$ cat config.mk
export PLATFORM = ihp-sg13g2
export DESIGN_NAME = imem_boot_loader_flat
export DESIGN_NICKNAME = d
export VERILOG_FILES = /design/src/rtl/imem_boot_loader_if.sv /design/src/rtl/imem_boot_loader.sv /design/src/flat_wrapper.sv
export SDC_FILE = /design/constraint.sdc
export NUM_CORES = 1
export LEC_CHECK = 0
export BUFFER_PORTS_ARGS = -buffer_cell sg13g2_buf_2
export CAP_MARGIN = 20
export CORE_UTILIZATION = 30
export CTS_CLUSTER_SIZE = 5
export DETAILED_ROUTE_END_ITERATION = 7
export PLACE_DENSITY = 0.47
export SYNTH_ARGS = -nofsm -noshare
export SYNTH_HDL_FRONTEND = slang
export SYNTH_SLANG_ARGS = --single-unit
export TNS_END_PERCENT = 20
$ cat constraint.sdc
create_clock -name clk -period 1.48 [get_ports clk]
set_input_delay 0.148 -clock clk [delete_from_list [all_inputs] [get_ports clk]]
set_output_delay 0.148 -clock clk [all_outputs]
set_load 0.05 [all_outputs]
$ cat src/rtl/imem_boot_loader_if.sv
// Byte-stream input and instruction-memory write port of imem_boot_loader.
// The loader sits on the slave modport; the stream source and memory use master.
interface imem_boot_loader_if #(
    parameter int unsigned WORD_ADDR_WIDTH = 8
);
    logic [7:0]                 s_data;
    logic                       s_valid;
    logic                       s_ready;
    logic                       imem_we;
    logic [WORD_ADDR_WIDTH-1:0] imem_addr;
    logic [31:0]                imem_wdata;

    modport master (
        output s_data, s_valid,
        input  s_ready, imem_we, imem_addr, imem_wdata
    );

    modport slave (
        input  s_data, s_valid,
        output s_ready, imem_we, imem_addr, imem_wdata
    );
endinterface

$ cat src/rtl/imem_boot_loader.sv
// Framed byte-stream program loader: writes big-endian words into instruction memory and
// holds the pipeline in reset until done. Define BOOT_CHECKSUM_EN for the trailing XOR check byte.
module imem_boot_loader #(
    parameter int unsigned WORD_ADDR_WIDTH = 8
) (
    input  logic              clk,
    input  logic              reset,
    imem_boot_loader_if.slave bus,
    output logic              core_reset,
    output logic              done,
    output logic              error
);
    localparam int unsigned DEPTH = 1 << WORD_ADDR_WIDTH;

    typedef enum logic [2:0] {
        S_HDR0,
        S_HDR1,
        S_DATA,
        S_FINISH,
        S_CHK,
        S_RUN,
        S_ERR
    } state_t;

    state_t                     r_state;
    logic [7:0]                 r_cnt_hi;
    logic [WORD_ADDR_WIDTH-1:0] r_word_idx;
    logic [WORD_ADDR_WIDTH-1:0] r_last_idx;
    logic [1:0]                 r_byte;
    logic [23:0]                r_shift;
    logic                       r_s_ready;
    logic                       r_imem_we;
    logic [WORD_ADDR_WIDTH-1:0] r_imem_addr;
    logic [31:0]                r_imem_wdata;
    logic                       r_core_reset;
    logic                       r_done;
    logic                       r_error;
`ifdef BOOT_CHECKSUM_EN
    logic [7:0]                 r_csum;
`endif

    logic        w_xfer;
    logic [15:0] w_count;
    logic        w_too_big;

    assign w_xfer    = bus.s_valid && r_s_ready;
    assign w_count   = {r_cnt_hi, bus.s_data};
    assign w_too_big = 32'(w_count) > DEPTH;

    always_ff @(posedge clk or negedge reset) begin
        if (!reset) begin
            r_state      <= S_HDR0;
            r_cnt_hi     <= '0;
            r_word_idx   <= '0;
            r_last_idx   <= '0;
            r_byte       <= '0;
            r_shift      <= '0;
            r_s_ready    <= 1'b0;
            r_imem_we    <= 1'b0;
            r_imem_addr  <= '0;
            r_imem_wdata <= '0;
            r_core_reset <= 1'b1;
            r_done       <= 1'b0;
            r_error      <= 1'b0;
`ifdef BOOT_CHECKSUM_EN
            r_csum       <= '0;
`endif
        end else begin
            r_imem_we <= 1'b0;
`ifdef BOOT_CHECKSUM_EN
            if (w_xfer && r_state != S_CHK) r_csum <= r_csum ^ bus.s_data;
`endif
            case (r_state)
                S_HDR0: begin
                    r_s_ready <= 1'b1;
                    if (w_xfer) begin
                        r_cnt_hi <= bus.s_data;
                        r_state  <= S_HDR1;
                    end
                end
                S_HDR1: if (w_xfer) begin
                    // last index is only meaningful when 1 <= N <= DEPTH
                    r_last_idx <= WORD_ADDR_WIDTH'(w_count - 16'd1);
                    if (w_too_big) begin
                        r_state   <= S_ERR;
                        r_s_ready <= 1'b0;
                        r_error   <= 1'b1;
                    end else if (w_count == '0) begin
`ifdef BOOT_CHECKSUM_EN
                        r_state      <= S_CHK;
`else
                        r_state      <= S_RUN;
                        r_s_ready    <= 1'b0;
                        r_core_reset <= 1'b0;
                        r_done       <= 1'b1;
`endif
                    end else begin
                        r_state <= S_DATA;
                    end
                end
                S_DATA: if (w_xfer) begin
                    r_byte <= r_byte + 2'd1;
                    if (r_byte == 2'd3) begin
                        r_imem_we    <= 1'b1;
                        r_imem_addr  <= r_word_idx;
                        r_imem_wdata <= {r_shift, bus.s_data};
                        if (r_word_idx == r_last_idx) begin
                            r_state   <= S_FINISH;
                            r_s_ready <= 1'b0;
                        end else begin
                            r_word_idx <= r_word_idx + WORD_ADDR_WIDTH'(1);
                        end
                    end else begin
                        r_shift <= {r_shift[15:0], bus.s_data};
                    end
                end
                S_FINISH: begin
`ifdef BOOT_CHECKSUM_EN
                    r_state      <= S_CHK;
                    r_s_ready    <= 1'b1;
`else
                    r_state      <= S_RUN;
                    r_core_reset <= 1'b0;
                    r_done       <= 1'b1;
`endif
                end
`ifdef BOOT_CHECKSUM_EN
                S_CHK: if (w_xfer) begin
                    r_s_ready <= 1'b0;
                    if (bus.s_data == r_csum) begin
                        r_state      <= S_RUN;
                        r_core_reset <= 1'b0;
                        r_done       <= 1'b1;
                    end else begin
                        r_state <= S_ERR;
                        r_error <= 1'b1;
                    end
                end
`endif
                S_RUN, S_ERR: r_s_ready <= 1'b0;
                default: begin
                    r_state   <= S_ERR;
                    r_s_ready <= 1'b0;
                    r_error   <= 1'b1;
                end
            endcase
        end
    end

    assign bus.s_ready    = r_s_ready;
    assign bus.imem_we    = r_imem_we;
    assign bus.imem_addr  = r_imem_addr;
    assign bus.imem_wdata = r_imem_wdata;
    assign core_reset     = r_core_reset;
    assign done           = r_done;
    assign error          = r_error;
endmodule

$ cat src/flat_wrapper.sv
// flat-port wrapper written by rule: the top's interface ports become plain ports
module imem_boot_loader_flat 
#(
    parameter int unsigned WORD_ADDR_WIDTH = 8
)
  (clk, reset, core_reset, done, error, bus_s_data, bus_s_valid, bus_s_ready, bus_imem_we, bus_imem_addr, bus_imem_wdata);
  imem_boot_loader_if #(.WORD_ADDR_WIDTH(WORD_ADDR_WIDTH)) bus_i ();
  input  logic clk;
  input  logic reset;
  output logic core_reset;
  output logic done;
  output logic error;
  input wire logic [$bits(bus_i.s_data)-1:0] bus_s_data;
  input wire logic [$bits(bus_i.s_valid)-1:0] bus_s_valid;
  output wire logic [$bits(bus_i.s_ready)-1:0] bus_s_ready;
  output wire logic [$bits(bus_i.imem_we)-1:0] bus_imem_we;
  output wire logic [$bits(bus_i.imem_addr)-1:0] bus_imem_addr;
  output wire logic [$bits(bus_i.imem_wdata)-1:0] bus_imem_wdata;
  assign bus_i.s_data = bus_s_data;
  assign bus_i.s_valid = bus_s_valid;
  assign bus_s_ready = bus_i.s_ready;
  assign bus_imem_we = bus_i.imem_we;
  assign bus_imem_addr = bus_i.imem_addr;
  assign bus_imem_wdata = bus_i.imem_wdata;
  imem_boot_loader #(.WORD_ADDR_WIDTH(WORD_ADDR_WIDTH)) u_core (.clk(clk), .reset(reset), .bus(bus_i), .core_reset(core_reset), .done(done), .error(error));
endmodule
==> results of run 1 <==
==> through the flow <==
step / area, um^2 / util (%) / std cells / total power [mW]
after global routing: 8960 / 36.4 / 411 / 6.27
after global placement: 8130 / 33.0 / 380 / 3.68
after CTS: 8960 / 36.4 / 411 / 6.15
after floorplan: 7620 / - / 302 / 3.62
final: 8960 / 36.4 / 411 / 6.10
after detailed placement: 8130 / 33.0 / 380 / 3.68
==> worst max path at each step <==
stage | slack [ns] | to | start | cells past startpoint
2_1_floorplan | 0.31 | u_core.r_shift[4]$_DFFE_PN0P_ | u_core.bus.s_ready$_DFFE_PN0P_ | 6
3_3_place_gp | 0.19 | u_core.r_cnt_hi[7]$_DFFE_PN0P_ | u_core.r_state[1]$_DFFE_PN0P_ | 6
3_5_place_dp | 0.19 | u_core.bus.imem_wdata[2]$_DFFE_PN0P_ | u_core.r_state[0]$_DFFE_PN0P_ | 5
4_1_cts | 0.18 | u_core.r_cnt_hi[7]$_DFFE_PN0P_ | u_core.r_state[1]$_DFFE_PN0P_ | 6
5_1_grt | 0.08 | u_core.r_cnt_hi[7]$_DFFE_PN0P_ | u_core.r_state[1]$_DFFE_PN0P_ | 6
6_report | 0.19 | u_core.r_cnt_hi[7]$_DFFE_PN0P_ | u_core.r_state[1]$_DFFE_PN0P_ | 6
==> where the power goes <==
| part | total [mW] | internal (mW) | switching, mW |
|---|---|---|---|
| Combinational | 0.0829 | 0.0217 | 0.0612 |
| Sequential | 3.56 | 3.56 | 0 |
| Clock | 2.46 | 1.65 | 0.809 |
| Total | 6.10 | 5.23 | 0.870 |
==> Yosys cell counts <==
cell type and number:
a21o_1 1, a21oi_1 9, a21oi_2 1, and2_1 5, and3_1 3, and4_1 1, buf_16 1, buf_2 5
buf_4 4, buf_8 6, dfrbpq_1 98, inv_1 5, mux2_1 71, mux2_2 2, nand2_1 10, nand2_2 1
nand2b_1 2, nand3_1 4, nand3b_1 1, nand4_1 3, nor2_1 11, nor2b_1 4, nor3_1 6, nor3_2 1
nor4_1 7, nor4_2 1, o21ai_1 10, or2_1 2, or3_1 2, or4_1 2, xnor2_1 13, xor2_1 10
==> worst reg2reg max path, delay by kind of cell (launching register included) <==
kind / cells / stage delay [ns]
buffers and inverters: 2 / 0.33
and+or+nand+nor: 3 / 0.46
muxes: 1 / 0.21
DFF: 1 / 0.18
==> registers in the layout (all words and copies together), names as in the netlist <==
register and cells:
u_core.r_shift 24, u_core.bus.imem_wdata 32, u_core.bus.imem_we 1, u_core.bus.imem_addr 8
u_core.done 1, u_core.r_cnt_hi 8, u_core.core_reset 1, u_core.r_last_idx 8
u_core.r_state 3, u_core.error 1, u_core.r_word_idx 8, u_core.r_byte 2
u_core.bus.s_ready 1
==> layout make-up <==
cell class | count | area (um^2)
multi-input combinational | 183 | 2500
fill | 1525 | 15700
timing repair buffer | 94 | 806
clock inverter | 14 | 76.2
sequential | 98 | 4800
inverter | 5 | 27.2
clock buffer | 17 | 749
==> routing by layer <==
layer	global-route usage, %	up-vias	routed length, um
Metal5	0	-	0
Metal3	8.16	6	5950
Metal4	0	0	12
Metal2	10.8	1125	6450
Metal1	-	1348	-
==> logic make-up (layout without fill, tap and decap cells) <==
family / Yosys count / after routing / share of synthesized area (%)
muxes: 73 / 73 / 17.4
xor gates and xnor gates: 23 / 23 / 4.38
AOI/OAI and AO/OA: 21 / 21 / 2.62
DFF: 98 / 98 / 63.0
and+or+nand+nor: 66 / 66 / 8.38
buffers and inverters: 21 / 130 / 4.17
==> summary.md, run 1 <==
| Metric | Value |
|---|---|
| Status | finished, violations left |
| Worst rel slew slack | 90.9% |
| CTS H-Tree Depth | 4 |
| Pins over their fanout limit | 1 |
| I/O Buffers | 55 |
| Final setup fails | 0 |
| Worst Hold Class | primary input to asynchronous set/reset pin |
| Syn_nets | 313 |
| Die height | 194 um |
| Reg clk slew, reported paths | 0.03 ns |
| CP bufs+invs | 2 |
| Clk sink count | 98 |
| Clk buf depth | 2 |
| Worst path max stage delay | 0.21 ns |
| Crit end category | register |
| Vias in the first global route | 2861 |
| Skew-Pair Late Insertion Delay | 0.30 ns |
| Failing checks | fanout limit |
| TritonRoute pass-1 iters | 4 |
| Io pins | 56 |
| Final Hold Viols | 0 |
| Syn Inst Count | 302 |
| Most frequent CP cell | buf_1 |
| FF-to-FF End | u_core.r_cnt_hi[7]$_DFFE_PN0P_ |
| Hold slack final | 0.0798 ns |
| Final net count | 410 |
| Dominant cells by area after synthesis | dfrbpq_1 (63%), mux2_1 (17%), xnor2_1 (2.5%), xor2_1 (1.9%), buf_8 (1.9%) |
| Final period util | 87.2% |
| Clock skew | 0.0137 ns |
| Post-synthesis sequential area ratio | 63.0% |
| Critical Path, Cell by Cell | buf_1, nor2_1, nor2b_1, and2_1, buf_1, mux2_1 |
| Die area | 37800 um^2 |
| Worst setup margin | 0.189 ns |
| DRC | 0 |
| Top delay family on crit path | simple AND/OR/NAND/NOR gates |
| Synth Warn # | 1 |
| Worst R2R Setup Slack | 0.19 ns |
| PwrDens | 681 nW/um^2 |
| Crit path kind | register to register |
| Total grt overflow | 0 |
| Critical Path AT | 1.46 ns |
| GPL Wtd Cong | 0.476 |
| TAP cells | 0 |
| Global-route wire length before repair | 19500 um |
| Drt wl/cell | 30.2 um |
| Transition time at the pin with the least slew margin | 0.229 ns |
| Postcts setup bufs | 0 |
| Critical Path Slowest Stage Cell | mux2_1 |
| Critical-path maximum fanout | 8 |
| GRT Overall Usage | 4.69% |
| Post-CTS Hold Buffers | 0 |
| Largest net degree at the start of global routing | 17 |
| Fmax | 0.774 GHz |
| Final min period | 1.29 ns |
| Reg-to-reg startpoint | u_core.r_state[1]$_DFFE_PN0P_ |
| Final Slew Violations | 0 |
| DRT Wirelength | 12400 um |
| Pre-CTS WS | 0.190 ns |
| Synth Register Bits | 98 |
| Max-cap viol count | 0 |
| Commonest cells after routing, fill and taps aside | dfrbpq_1 (98), mux2_1 (71), buf_2 (64) |
| Initial antenna violation count | 0 |
| Core area | 24600 um^2 |
| PostCTS Resize Cnt | 0 |
| Number of diodes | 0 |
| Num rows | 41 |
| Share of the synthesized area in the top cell type | 63.0% |
| Via density | 6.03 |
| CTS tree | done |
| Initial core utilization | 30.9% |
| Reg2reg path depth | 6 |
| Peak supply drop | 7.02 mV |
| Unrepaired setup endpoints after global routing | no |
| Mapped Area | 7620 um^2 |
| Post-synth top area cell | dfrbpq_1 |
| Distinct cells, synth | 32 |
| Fraction of layout cells with a size suffix above 1 | 21.4% |
| Initial DRC Count | 67 |
| Die X | 194 um |
| Critical Path Source Type | register |
| Vias | 2479 |
| P&R area growth vs syn | 17.6% |
| Hpwl dp | 9380 um |
| Leakage power | 1030 nW |
| Commonest non-fill, non-tap cell in the layout | dfrbpq_1 |
| Worst EP required | 1.65 ns |
| TritonCTS buffer count | 17 |
| Remaining antenna violation count | 0 |
| Mean Syn Cell Area | 25.2 um^2 |
| Root buffer cell | buf_8 |
| Setup TNS | 0 ns |
Note: power is estimated with default switching activity, not from simulation.
==> run 2, diff against run 1 <==
--- a/config.mk
+++ b/config.mk
@@ -10,7 +10,7 @@
 export CORE_UTILIZATION = 30
 export CTS_CLUSTER_SIZE = 5
 export DETAILED_ROUTE_END_ITERATION = 7
-export PLACE_DENSITY = 0.47
+export PLACE_DENSITY = 0.59
 export SYNTH_ARGS = -nofsm -noshare
 export SYNTH_HDL_FRONTEND = slang
 export SYNTH_SLANG_ARGS = --single-unit
==> constraint.sdc (replaced) <==
create_clock -name clk -period 1.48 [get_ports clk]
set_input_delay 0 -clock clk [delete_from_list [all_inputs] [get_ports clk]]
set_output_delay 0 -clock clk [all_outputs]
set_load 0.05 [all_outputs]
==> summary.md, run 2 (synthesis gave the netlist of run 1 again) <==
| Metric | Value |
|---|---|
| Largest net degree at the start of global routing | 17 (unchanged) |
| Drt wl/cell | 29.4 um (-2.7%) |
| GRT Overall Usage | 4.63% (-0.060 points) |
| Commonest non-fill, non-tap cell in the layout | dfrbpq_1 |
| Critical-path maximum fanout | 8 (unchanged) |
| Number of diodes | 0 (unchanged) |
| PostCTS Resize Cnt | 0 (unchanged) |
| Failing checks | fanout limit |
| Peak supply drop | 7.56 mV (+7.8%) |
| Switching Share | 14.1% (-0.15 points) |
| Worst EP required | 1.66 ns (about the same) |
| CP bufs+invs | 1 (-1) |
| Inst Count DP | 378 (-0.53%) |
| Fraction of layout cells with a size suffix above 1 | 20.3% (-1.1 points) |
| Pint | 5.24 mW (+0.27%) |
| Clock share of power | 40.1% (-0.2 points) |
| Initial DRC Count | 98 (+46%) |
| Crit end category | register |
| Worst setup path endpoint | u_core.bus.imem_wdata[31]$_DFFE_PN0P_ |
| Postcts setup bufs | 0 (unchanged) |
| Critical Path Stages | 4 (-2) |
| Crit path kind | register to register |
| Core area | 24600 um^2 (unchanged) |
| Clk buf depth | 2 (unchanged) |
| Worst rel slew slack | 87.1% (-3.8 points) |
| Num rows | 41 (unchanged) |
| Initial core utilization | 30.9% (unchanged) |
| Remaining antenna violation count | 0 (unchanged) |
| Pins over their fanout limit | 1 (unchanged) |
| Io pins | 56 (unchanged) |
| Clk sink count | 98 (unchanged) |
| Total grt overflow | 0 (unchanged) |
| Reg clk slew, reported paths | 0.03 ns (about the same) |
| Final period util | 87.4% (+0.15 points) |
| Global-route wire length before repair | 19100 um (-2.0%) |
| P&R area growth vs syn | 19.6% |
| Worst R2R Setup Slack | 0.19 ns (about the same) |
| FF-to-FF End | u_core.bus.imem_wdata[31]$_DFFE_PN0P_ |
| Fmax | 0.773 GHz (-0.18%) |
| Die X | 194 um (unchanged) |
| Leakage power | 1030 nW (-0.15%) |
| Critical path startpoint | u_core.r_state[2]$_DFFE_PN0P_ |
| Largest register FFs | 32 (unchanged) |
| Initial antenna violation count | 0 (unchanged) |
| Max-cap viol count | 0 (unchanged) |
| Worst Hold Class | register to register |
| Worst path max stage delay | 0.31 ns (+0.10 ns) |
| Non-filler cells in the finished layout | 419 (+1.9%) |
| Critical Path Slowest Stage Cell | nor3_2 |
| Skew-Pair Late Insertion Delay | 0.30 ns (about the same) |
| TAP cells | 0 (unchanged) |
| Reg2reg path depth | 4 (-2) |
| CTS H-Tree Depth | 4 (unchanged) |
| Setup TNS | 0 ns (unchanged) |
| Overall power | 6.11 mW (about the same) |
| Critical Path Source Type | register |
| Final setup fails | 0 (unchanged) |
| GPL Wtd Cong | 0.491 (+3.2%) |
| Post-CTS Hold Buffers | 10 (+10) |
| CTS tree | done |
| DRC | 0 (unchanged) |
| Sequential share of power | 58.3% (about the same) |
| Switching component of the power | 862 uW (-0.94%) |
| Final net count | 418 (+2.0%) |
| Vias in the first global route | 2806 (-1.9%) |
| Combinational Power Share | 1.6% (+0.2 points) |
| Die height | 194 um (unchanged) |
| Final Hold Viols | 0 (unchanged) |
| Critical Path AT | 1.48 ns (+0.02 ns) |
| Via density | 6.07 (+0.66%) |
| PwrDens | 670 nW/um^2 (-1.6%) |
| TritonRoute pass-1 iters | 4 (unchanged) |
| Hold slack final | 0.280 ns (+0.201 ns) |
| Reg-to-reg startpoint | u_core.r_state[2]$_DFFE_PN0P_ |
| Transition time at the pin with the least slew margin | 0.324 ns (+0.0947 ns) |
| Critical Path, Cell by Cell | nand2b_1, nor3_2, buf_1, mux2_1 |
| Top delay family on crit path | simple AND/OR/NAND/NOR gates |
| Final min period | 1.29 ns (+0.00229 ns) |
| TritonCTS buffer count | 17 (unchanged) |
| Die area | 37800 um^2 (unchanged) |
| Hold path startpoint | u_core.done$_DFFE_PN0P_ |
| I/O Buffers | 55 (unchanged) |
| Hpwl dp | 9090 um (-3.1%) |
| Vias | 2544 (+2.6%) |
| Unrepaired setup endpoints after global routing | no |
| Status | finished, violations left |
| Commonest cells after routing, fill and taps aside | dfrbpq_1 (98), mux2_1 (71), buf_2 (61) |
| Final Slew Violations | 0 (unchanged) |
| DRT Wirelength | 12300 um (-0.77%) |
| Clock skew | 0.0122 ns (-0.00150 ns) |
| Root buffer cell | buf_8 |
| Post-layout util | 37.0% (+0.62 points) |
[run 2: cell types whose count changed in the layout (fill, tap and decap cells not counted)]
cell / previous run / this run
buf_2: 64 / 61
buf_4: 1 / 0
buf_1: 29 / 30
buf_8: 1 / 2
dlygate4sd3_1: 0 / 10
[run 2: how the worst min path moves through the flow]
stage                                                to  cells past startpoint
floorplan           u_core.bus.imem_addr[0]$_DFFE_PN0P_                      0
global route                    u_core.done$_DFFE_PN0P_                      1
detailed placement       u_core.r_cnt_hi[0]$_DFFE_PN0P_                      3
finish                          u_core.done$_DFFE_PN0P_                      1
CTS                             u_core.done$_DFFE_PN0P_                      1
global placement         u_core.r_cnt_hi[0]$_DFFE_PN0P_                      3
[run 2: cell type report]
type                       count  area (um^2)
clock buffer                  17          749
clock inverter                14         76.2
fill                        1486        15500
inverter                       5         27.2
multi-input combinational    183         2500
sequential                    98         4800
timing repair buffer         102          958
[run 2: stage by stage]
stage	cell area, um^2	worst slack [ns]
after global routing	9110	0.104
after global placement	8120	0.227
after CTS	9110	0.173
after detailed placement	8120	0.184
after floorplan	7620	0.307
final	9110	0.186
[run 2: per-layer routing]
layer	wire, um	vias to the layer above	part of all wire [%]	global-route usage (%)
Metal3	6180	24	50	8.25
Metal5	0	-	0	0
Metal2	6070	1159	49	10.4
Metal1	-	1361	-	-
Metal4	67	0	0.54	0
[run 2: power by group through the flow]
| stage | Clock (mW) | Combinational (mW) | Sequential [mW] |
|---|---|---|---|
| after floorplan | 0 | 0.0185 | 3.60 |
| after global placement | 0 | 0.0813 | 3.60 |
| after detailed placement | 0 | 0.0824 | 3.60 |
| after CTS | 2.50 | 0.0994 | 3.56 |
| after global routing | 2.60 | 0.108 | 3.56 |
| final | 2.45 | 0.0981 | 3.56 |
==> run 3, diff against run 2 <==
--- a/config.mk
+++ b/config.mk
@@ -10,7 +10,7 @@
 export CORE_UTILIZATION = 30
 export CTS_CLUSTER_SIZE = 5
 export DETAILED_ROUTE_END_ITERATION = 7
-export PLACE_DENSITY = 0.59
+export PLACE_DENSITY = 0.47
 export SYNTH_ARGS = -nofsm -noshare
 export SYNTH_HDL_FRONTEND = slang
 export SYNTH_SLANG_ARGS = --single-unit
==> summary.md, run 3 (synthesis gave the netlist of run 1 again) <==
| Metric | Value |
|---|---|
| Critical Path Source Type | register |
| Critical Path, Cell by Cell | nand2b_1, nor2_1, and2_1, buf_2, mux2_1 |
| TritonRoute pass-1 iters | 4 (unchanged) |
| PwrDens | 665 nW/um^2 (-0.74%) |
| Switching component of the power | 867 uW (+0.57%) |
| Initial core utilization | 30.9% (unchanged) |
| Combinational Power Share | 1.6% (about the same) |
| Final min period | 1.23 ns (-0.0628 ns) |
| DRT Wirelength | 12300 um (-0.18%) |
| Num rows | 41 (unchanged) |
| Commonest cells after routing, fill and taps aside | dfrbpq_1 (98), mux2_1 (71), buf_2 (64) |
| Largest net degree at the start of global routing | 17 (unchanged) |
| Skew-Pair Late Insertion Delay | 0.31 ns (about the same) |
| Number of diodes | 0 (unchanged) |
| GPL Wtd Cong | 0.475 (-3.3%) |
| Hold path startpoint | u_core.core_reset$_DFFE_PN1P_ |
| Worst path max stage delay | 0.22 ns (-0.09 ns) |
| Fmax | 0.813 GHz (+5.1%) |
| Status | finished, violations left |
| Global-route wire length before repair | 19400 um (+1.7%) |
| Transition time at the pin with the least slew margin | 0.272 ns (-0.0521 ns) |
| Final setup fails | 0 (unchanged) |
| Initial DRC Count | 63 (-36%) |
| Unrepaired setup endpoints after global routing | no |
| DRC | 0 (unchanged) |
| Reg clk slew, reported paths | 0.03 ns (about the same) |
| Pins over their fanout limit | 1 (unchanged) |
| Total grt overflow | 0 (unchanged) |
| Crit path kind | register to register |
| Setup TNS | 0 ns (unchanged) |
| Crit end category | register |
| Remaining antenna violation count | 0 (unchanged) |
| Pint | 5.24 mW (about the same) |
| Post-CTS Hold Buffers | 10 (unchanged) |
| Drt wl/cell | 29.3 um (-0.18%) |
| Failing checks | fanout limit |
| Initial antenna violation count | 0 (unchanged) |
| Commonest non-fill, non-tap cell in the layout | dfrbpq_1 |
| Critical path startpoint | u_core.r_state[2]$_DFFE_PN0P_ |
| Die area | 37800 um^2 (unchanged) |
| Top delay family on crit path | simple AND/OR/NAND/NOR gates |
| Vias | 2490 (-2.1%) |
| Switching Share | 14.2% (+0.066 points) |
| Critical Path AT | 1.41 ns (-0.07 ns) |
| Clock skew | 0.0209 ns (+0.00869 ns) |
| Final period util | 83.2% (-4.2 points) |
| Leakage power | 1030 nW (-0.76%) |
| Worst rel slew slack | 89.2% (+2.1 points) |
| GRT Overall Usage | 4.66% (+0.031 points) |
| CP bufs+invs | 1 (unchanged) |
| Vias in the first global route | 2848 (+1.5%) |
| CTS H-Tree Depth | 4 (unchanged) |
| Core area | 24600 um^2 (unchanged) |
| Io pins | 56 (unchanged) |
| FILL cells | 1511 (+1.7%) |
| TritonCTS buffer count | 17 (unchanged) |
| Clk sink count | 98 (unchanged) |
| Via density | 5.94 (-2.1%) |
| Clock share of power | 40.1% (about the same) |
| I/O Buffers | 55 (unchanged) |
| Die X | 194 um (unchanged) |
| Worst Hold Class | register to register |
| CTS tree | done |
| Overall power | 6.11 mW (+0.11%) |
| Critical Path Slowest Stage Cell | dfrbpq_1 |
| Clk buf depth | 2 (unchanged) |
| Peak supply drop | 5.40 mV (-29%) |
| Largest register FFs | 32 (unchanged) |
| Max-cap viol count | 0 (unchanged) |
| Final Hold Viols | 0 (unchanged) |
| Reg-to-reg startpoint | u_core.r_state[2]$_DFFE_PN0P_ |
| Worst EP required | 1.66 ns (about the same) |
| TAP cells | 0 (unchanged) |
| Critical-path maximum fanout | 8 (unchanged) |
| Sequential share of power | 58.3% (about the same) |
| Root buffer cell | buf_8 |
| Postcts setup bufs | 0 (unchanged) |
| Post-layout util | 37.3% (+0.32 points) |
| P&R area growth vs syn | 20.6% |
| PostCTS Resize Cnt | 0 (unchanged) |
| Final net count | 418 (unchanged) |
| Fraction of layout cells with a size suffix above 1 | 22.2% (+1.9 points) |
| Hpwl dp | 9230 um (+1.5%) |
| Final Slew Violations | 0 (unchanged) |
| Die height | 194 um (unchanged) |
run 3: changes by cell type in the layout (fill, tap and decap cells not counted):
cell   previous run  this run
buf_4             0         1
buf_2            61        64
buf_8             2         6
buf_1            30        22
run 3: final timing paths:
check,to,slack (ns),cells past startpoint
worst max-delay path,u_core.r_shift[8]$_DFFE_PN0P_,0.25,5
worst min-delay path,u_core.core_reset$_DFFE_PN1P_,0.28,2
worst max register to register,u_core.r_shift[8]$_DFFE_PN0P_,0.25,5
worst min register to register,u_core.core_reset$_DFFE_PN1P_,0.28,2
max in group asynchronous,u_core.r_last_idx[1]$_DFFE_PN0P_,0.67,4
min in group asynchronous,u_core.r_shift[9]$_DFFE_PN0P_,0.33,2
run 3: tightest hold or removal path, stage by stage (launching register included):
cell	delay, ns
dfrbpq_1	0.16
inv_1	0.04
nand2_1	0.04
run 3: stage by stage:
stage | instance area [um^2] | hold WS (ns) | worst slack [ns] | std cells
after floorplan | 7620 | 0.0970 | 0.307 | 302
after global placement | 8200 | 0.230 | 0.229 | 378
after detailed placement | 8200 | 0.228 | 0.216 | 378
after CTS | 9190 | 0.287 | 0.216 | 419
after global routing | 9190 | 0.311 | 0.167 | 419
final | 9190 | 0.282 | 0.249 | 419
run 3: layer usage:
metal | up-vias | GRT usage (%) | routed length [um]
Metal2 | 1124 | 10.7 | 6350
Metal4 | 0 | 0 | 3
Metal3 | 2 | 8.16 | 5940
Metal1 | 1364 | - | -
Metal5 | - | 0 | 0
run 3: cell type report:
class	count	area (um^2)	share of cell area, %
sequential	98	4800	52.2
multi-input combinational	183	2500	27.2
timing repair buffer	102	1040	11.3
clock buffer	17	749	8.15
clock inverter	14	76.2	0.829
inverter	5	27.2	0.296
run 3: power by group through the flow:
| stage | clock (mW) | sequential (mW) | combinational (mW) |
|---|---|---|---|
| floorplan | 0 | 3.60 | 0.0185 |
| global placement | 0 | 3.60 | 0.0853 |
| detailed placement | 0 | 3.60 | 0.0853 |
| CTS | 2.51 | 3.56 | 0.102 |
| global route | 2.62 | 3.56 | 0.110 |
| finish | 2.45 | 3.56 | 0.0994 |
